$ cat src/rtl/vending_ctrl.sv
// vending_ctrl: accumulates three coin denominations against PRICE, holds vend until ack, then pays change.
// Build macro VEND_TIMEOUT_EN adds an inactivity auto-refund while collecting (TIMEOUT_CYC cycles).
module vending_ctrl #(
    parameter int CREDIT_W    = 6,
    parameter int PRICE       = 15,
    parameter int COIN_A      = 1,
    parameter int COIN_B      = 5,
    parameter int COIN_C      = 10,
    parameter int TIMEOUT_CYC = 1000
) (
    input  logic                clk,
    input  logic                rst,
    input  logic [1:0]          coin_in,
    input  logic                cancel,
    input  logic                vend_ack,
    output logic                vend,
    output logic                change_pulse,
    output logic                coin_reject,
    output logic                busy,
    output logic [CREDIT_W-1:0] credit
);

    typedef enum logic [1:0] {
        S_IDLE    = 2'd0,
        S_COLLECT = 2'd1,
        S_VEND    = 2'd2,
        S_CHANGE  = 2'd3
    } state_t;

    localparam logic [CREDIT_W:0]   MAX_SUM = {1'b0, {CREDIT_W{1'b1}}};
    localparam logic [CREDIT_W:0]   PRICE_W = (CREDIT_W + 1)'(PRICE);
    localparam logic [CREDIT_W-1:0] PRICE_C = CREDIT_W'(PRICE);
    localparam logic [CREDIT_W:0]   VAL_A   = (CREDIT_W + 1)'(COIN_A);
    localparam logic [CREDIT_W:0]   VAL_B   = (CREDIT_W + 1)'(COIN_B);
    localparam logic [CREDIT_W:0]   VAL_C   = (CREDIT_W + 1)'(COIN_C);

    // Configurations that cannot work are stopped at elaboration.
    if (PRICE < 1 || PRICE > (1 << CREDIT_W) - 1) begin : g_bad_price
        $error("vending_ctrl: PRICE outside 1 .. 2^CREDIT_W-1");
    end
    if (TIMEOUT_CYC < 1) begin : g_bad_timeout
        $error("vending_ctrl: TIMEOUT_CYC must be at least 1");
    end

    function automatic logic [CREDIT_W:0] coin_value(input logic [1:0] code);
        logic [CREDIT_W:0] val;
        case (code)
            2'b01:   val = VAL_A;
            2'b10:   val = VAL_B;
            2'b11:   val = VAL_C;
            default: val = {(CREDIT_W + 1){1'b0}};
        endcase
        return val;
    endfunction

    state_t              state_r;
    state_t              state_nxt_s;
    logic [CREDIT_W-1:0] credit_nxt_s;
    logic                reject_nxt_s;
    logic [CREDIT_W:0]   sum_s;
    logic                coin_s;
    logic                coin_ok_s;
    logic [CREDIT_W-1:0] vend_rem_s;
    logic                tmo_hit_s;

    assign coin_s     = (coin_in != 2'b00);
    assign sum_s      = {1'b0, credit} + coin_value(coin_in);
    assign coin_ok_s  = coin_s && (sum_s <= MAX_SUM);
    assign vend_rem_s = credit - PRICE_C;

`ifdef VEND_TIMEOUT_EN
    localparam int TMO_W = $clog2(TIMEOUT_CYC + 1);
    localparam logic [TMO_W-1:0] TMO_LAST = TMO_W'(TIMEOUT_CYC - 1);

    logic [TMO_W-1:0] tmo_r;

    assign tmo_hit_s = (state_r == S_COLLECT) && (tmo_r == TMO_LAST) && !coin_ok_s;

    // Inactivity counter: advances only while staying in COLLECT without an accepted coin.
    always_ff @(posedge clk or negedge rst) begin
        if (!rst) begin
            tmo_r <= {TMO_W{1'b0}};
        end else if ((state_r == S_COLLECT) && (state_nxt_s == S_COLLECT) && !coin_ok_s) begin
            tmo_r <= tmo_r + {{(TMO_W - 1){1'b0}}, 1'b1};
        end else begin
            tmo_r <= {TMO_W{1'b0}};
        end
    end
`else
    assign tmo_hit_s = 1'b0;
`endif

    // Next-state, next-credit and coin-refusal decision for the controller.
    always_comb begin
        state_nxt_s  = state_r;
        credit_nxt_s = credit;
        reject_nxt_s = 1'b0;
        case (state_r)
            S_IDLE, S_COLLECT: begin
                if ((state_r == S_COLLECT) && (cancel || tmo_hit_s)) begin
                    // Refund wins over a coin landing in the same cycle; that coin goes back.
                    reject_nxt_s = coin_s;
                    state_nxt_s  = (credit == {CREDIT_W{1'b0}}) ? S_IDLE : S_CHANGE;
                end else if (coin_ok_s) begin
                    credit_nxt_s = sum_s[CREDIT_W-1:0];
                    state_nxt_s  = (sum_s >= PRICE_W) ? S_VEND : S_COLLECT;
                end else begin
                    reject_nxt_s = coin_s;
                end
            end
            S_VEND: begin
                reject_nxt_s = coin_s;
                if (vend_ack) begin
                    credit_nxt_s = vend_rem_s;
                    state_nxt_s  = (vend_rem_s == {CREDIT_W{1'b0}}) ? S_IDLE : S_CHANGE;
                end else begin
                    state_nxt_s = S_VEND;
                end
            end
            S_CHANGE: begin
                reject_nxt_s = coin_s;
                if (credit > {{(CREDIT_W - 1){1'b0}}, 1'b1}) begin
                    credit_nxt_s = credit - {{(CREDIT_W - 1){1'b0}}, 1'b1};
                    state_nxt_s  = S_CHANGE;
                end else begin
                    credit_nxt_s = {CREDIT_W{1'b0}};
                    state_nxt_s  = S_IDLE;
                end
            end
            default: begin
                credit_nxt_s = {CREDIT_W{1'b0}};
                state_nxt_s  = S_IDLE;
            end
        endcase
    end

    // Controller state register with all outputs registered from the next-state decision.
    always_ff @(posedge clk or negedge rst) begin
        if (!rst) begin
            state_r      <= S_IDLE;
            credit       <= {CREDIT_W{1'b0}};
            vend         <= 1'b0;
            change_pulse <= 1'b0;
            coin_reject  <= 1'b0;
            busy         <= 1'b0;
        end else begin
            state_r      <= state_nxt_s;
            credit       <= credit_nxt_s;
            vend         <= (state_nxt_s == S_VEND);
            change_pulse <= (state_nxt_s == S_CHANGE);
            coin_reject  <= reject_nxt_s;
            busy         <= (state_nxt_s == S_VEND) || (state_nxt_s == S_CHANGE);
        end
    end

endmodule
$ cat config.mk
export PLATFORM = ihp-sg13g2
export DESIGN_NAME = vending_ctrl
export DESIGN_NICKNAME = d
export VERILOG_FILES = /design/src/rtl/vending_ctrl.sv
export SDC_FILE = /design/constraint.sdc
export NUM_CORES = 1
export LEC_CHECK = 0
export ABC_AREA = 0
export BUFFER_PORTS_ARGS = -buffer_cell sg13g2_buf_2
export CORE_AREA = 25 25 88 91
export DETAILED_ROUTE_END_ITERATION = 16
export DIE_AREA = 0 0 113 116
export PLACE_DENSITY = 0.78
export REMOVE_ABC_BUFFERS = 1
export SLEW_MARGIN = 20
export SYNTH_ARGS = -nofsm -noshare
export SYNTH_HDL_FRONTEND = slang
export SYNTH_SLANG_ARGS = --single-unit
$ cat constraint.sdc
create_clock -name clk -period 1 [get_ports clk]
set_input_delay 0.2 -clock clk [delete_from_list [all_inputs] [get_ports clk]]
set_output_delay 0.2 -clock clk [all_outputs]
set_load 0.02 [all_outputs]
==> summary.log <==
INFO  final_layout   final_net_count=230
INFO  grt            grt.overflow.total=0
INFO  place          hpwlAfterDp=3890um
INFO  final_layout   final_layout_size_suffix_gt1_frac=0.197
INFO  floorplanning  fp.dieH=116um
INFO  route          drt_iter0_markers=202
INFO  power_and_ir_drop static-leakage-power=0.101uW
INFO  cts            worst_setup_hold_path_clk_slew=60ps
INFO  power_and_ir_drop power_frac_clock=0.042
INFO  synthesis      yosys-top-cells-count=o21ai_1, nor2_1, dfrbpq_1, nand2_1, nand3_1
INFO  grt            groute.usage.overall=0.0533
INFO  route          avgViaCountPerCell=6.39
INFO  sta            clock.fmax=884MHz
INFO  route          route.layer.metal2.wl=2400um
INFO  synthesis      synthesis.yosys.warnings=1
INFO  setup_path     worst-endpoint-arrival=1160ps
INFO  sta            tns=-1010ps
INFO  synthesis      yosys.area.top_type_share=0.279
INFO  setup_path     critical_path.endpoint_type=flip-flop
INFO  sta            fin_skew=2.91ps
INFO  final_layout   n_fill_cell=245
INFO  route          dr_wl_metal3=2210um
INFO  sta            finalHoldWorstSlack=243ps
INFO  place          place_ws=-158ps
INFO  sta            report.final.hold_viol_count=0
INFO  cts            clkSinkCount=11
INFO  cts            clkLatencyLatePin=160ps
INFO  power_and_ir_drop switching_share=0.424
INFO  floorplanning  fp.coreArea=0.00401mm2
INFO  route          detail_route.wl_per_cell=22.4um
INFO  status         outcome=finished with violations
INFO  final_layout   area_growth_syn_to_layout=30.9%
INFO  floorplanning  tapCellCount=0
INFO  setup_path     reg2reg_setup_slack=-130ps
INFO  route          antenna_violating_nets_post_route=0
INFO  synthesis      leading_post_synthesis_cells_by_cell_area=dfrbpq_1, o21ai_1, a221oi_1
INFO  route          wl_metal4=392um
INFO  sta            actual_transition_at_the_worst_max_transition_pin=211ps
INFO  floorplanning  rows=17
INFO  synthesis      synth.yosys.seq_area_share=0.279
INFO  final_layout   antenna_cells_inserted=0
INFO  route          first_pass_iters=4
INFO  route          dr_drc_count=0
INFO  floorplanning  design.portCount=16
INFO  setup_path     worstPathRequired=1030ps
INFO  cts            hold_buffers=0
INFO  worst_hold_path min-delay-path-class=input port to asynchronous set/reset pin
INFO  place          place_congestion=0.502
INFO  sta            fanout_violations=0
INFO  cts            ctsLongestPathBuffers=2
INFO  synthesis      netlist_cell_types=27
INFO  route          routed_wl=5010um
INFO  cts            cts_root_buf=buf_2
INFO  sta            final-setup-viol-count=11
INFO  power_and_ir_drop pwr-share-comb=0.644
INFO  cts            tritoncts=built
INFO  setup_path     type_of_the_worst_setup_path=flip-flop to flip-flop
INFO  grt            grt_first_pass_wirelength=8050um
INFO  power_and_ir_drop power_density=1350mW/mm2
INFO  setup_path     worstPathCellList=a21o_1, a22oi_1, nand3_1, and2_2, a221oi_1
INFO  floorplanning  design.die.area=0.0131mm2
INFO  route          maxUsedRoutingLayer=Metal4
INFO  route          via_count=1,424
INFO  setup_path     crit-reg2reg-capture=credit[5]
INFO  setup_path     r2r-start=credit[1]
INFO  power_and_ir_drop power_report.internal_total=1960uW
INFO  place          port_buffers=15
INFO  setup_path     critical_path.max_fanout=6
INFO  synthesis      netlist_instances=152
INFO  synthesis      ys_ff_latch=11
INFO  cts            clock_tree.htree_level_count=1
INFO  sta            final.min_clock_period=1130ps
INFO  cts            cts_bufs_inserted=3
INFO  grt            largest_net_degree_at_the_start_of_global_routing=9
INFO  status         failed_checks=setup timing
INFO  place          detailed_place.area=0.00238mm2
INFO  final_layout   post_route_cell_area=0.00253mm2
INFO  setup_path     timing.critical_path.slowest_cell_delay=230ps
INFO  power_and_ir_drop pwr-share-seq=0.314
INFO  synthesis      synthesis.area=0.00193mm2
INFO  sta            timing.slew.headroom=0.916
INFO  power_and_ir_drop vdd_ir_drop_max=9.58mV
INFO  sta            rsz0062_at_grt=yes
INFO  grt            first_global_vias=1,351
INFO  sta            post-route-period-util=1.13
INFO  setup_path     slowest_cell_on_crit_path=dfrbpq_2
INFO  sta            timing.final.max_slew_violations=0
INFO  grt            antenna_found_initial=0
INFO  setup_path     setup.worst_path.start_class=flip-flop
INFO  synthesis      yosys.area.top_type=dfrbpq_1
INFO  setup_path     r2r_cells=5
INFO  floorplanning  initial_utilization=0.481
INFO  sta            timing.final.ws_setup=-131ps
INFO  job            max-cap-violations=0
INFO  floorplanning  die_width=113um
INFO  synthesis      dominantRegCellSynth=dfrbpq_1
INFO  synthesis      synthMostInstantiatedCell=o21ai_1
INFO  synthesis      synth.avg_cell_area=12.7um2
INFO  power_and_ir_drop switchingPower=1450uW
==> layout make-up <==
class,count,area [um2],area share
clock buffer,3,27.2,0.0108
clock inverter,1,5.44,0.00215
inverter,9,50.8,0.0201
multi-input combinational,120,1230,0.486
sequential,11,550,0.218
timing repair buffer,79,666,0.263
==> layout by cell type, fill, tap and decap left out, types with 5 or more instances in the layout <==
| cell | instances |
|---|---|
| a221oi_1 | 9 |
| o21ai_1 | 17 |
| dfrbpq_1 | 5 |
| nand2_1 | 11 |
| a21o_1 | 5 |
| nand3_1 | 10 |
| nor2_1 | 14 |
| buf_2 | 28 |
| and2_1 | 6 |
| nor3_1 | 5 |
| a21oi_1 | 7 |
| inv_1 | 9 |
| a22oi_1 | 6 |
| buf_1 | 50 |
| nand4_1 | 5 |
| dfrbpq_2 | 6 |
==> sequential cells by signal (all words and copies together), names as in the netlist <==
name / cells
vend: 1
coin_reject: 1
credit: 6
change_pulse: 1
state_r: 2
==> per-layer routing <==
metal   global-route usage  vias to the layer above
Metal1                   -                      706
Metal2               0.135                      648
Metal3              0.0826                       70
Metal4            0.000352                        0
Metal5                   0                        -
==> power groups by stage <==
stage | Sequential, uW | Clock (uW) | Combinational, uW
CTS | 1070 | 146 | 2140
detailed placement | 1060 | 0 | 2000
finish | 1070 | 144 | 2190
global route | 1090 | 175 | 2400
floorplan | 1270 | 0 | 880
global placement | 1050 | 0 | 1940
==> cell families (layout without fill, tap and decap cells) <==
group                     after synthesis  count (layout)  share of synthesized area
and+or+nand+nor                        69              69                      0.323
AOI/OAI and AO/OA                      45              45                      0.252
buffers and inverters                  21              92                     0.0949
DFF                                    11              11                      0.279
xor gates and xnor gates                3               3                     0.0226
muxes                                   3               3                     0.0282
==> metrics by stage <==
stage	utilization	cells	power [uW]
2_1_floorplan	-	140	2150
3_3_place_gp	0.594	211	2990
4_1_cts	0.627	221	3360
5_1_grt	0.630	223	3670
6_report	0.630	223	3410
3_5_place_dp	0.594	211	3060
==> how the worst max path moves through the flow <==
stage	cells after the start	from	slack, ps	end
6_report	5	credit[1]	-130	credit[5]
5_1_grt	6	credit[1]	-210	state_r[0]
4_1_cts	6	credit[3]	-70	credit[3]
3_5_place_dp	6	credit[3]	-160	credit[5]
3_3_place_gp	6	credit[1]	-120	credit[3]
2_1_floorplan	5	credit[1]	-230	credit[0]
==> critical path, delay by kind of cell, from the launching register on <==
kind | cells | cell delay [ps]
simple gates | 2 | 380
flops | 1 | 230
compound gates | 3 | 380
==> what timing repair did <==
| item | 4_1_cts | 5_1_grt |
|---|---|---|
| setup buffers | 6 | 3 |
| resized for setup | 14 | 5 |
| pin swaps | 15 | 10 |
| endpoints found under the setup margin | 11 | 13 |
No activity file was read; power rests on OpenSTA's default activity.
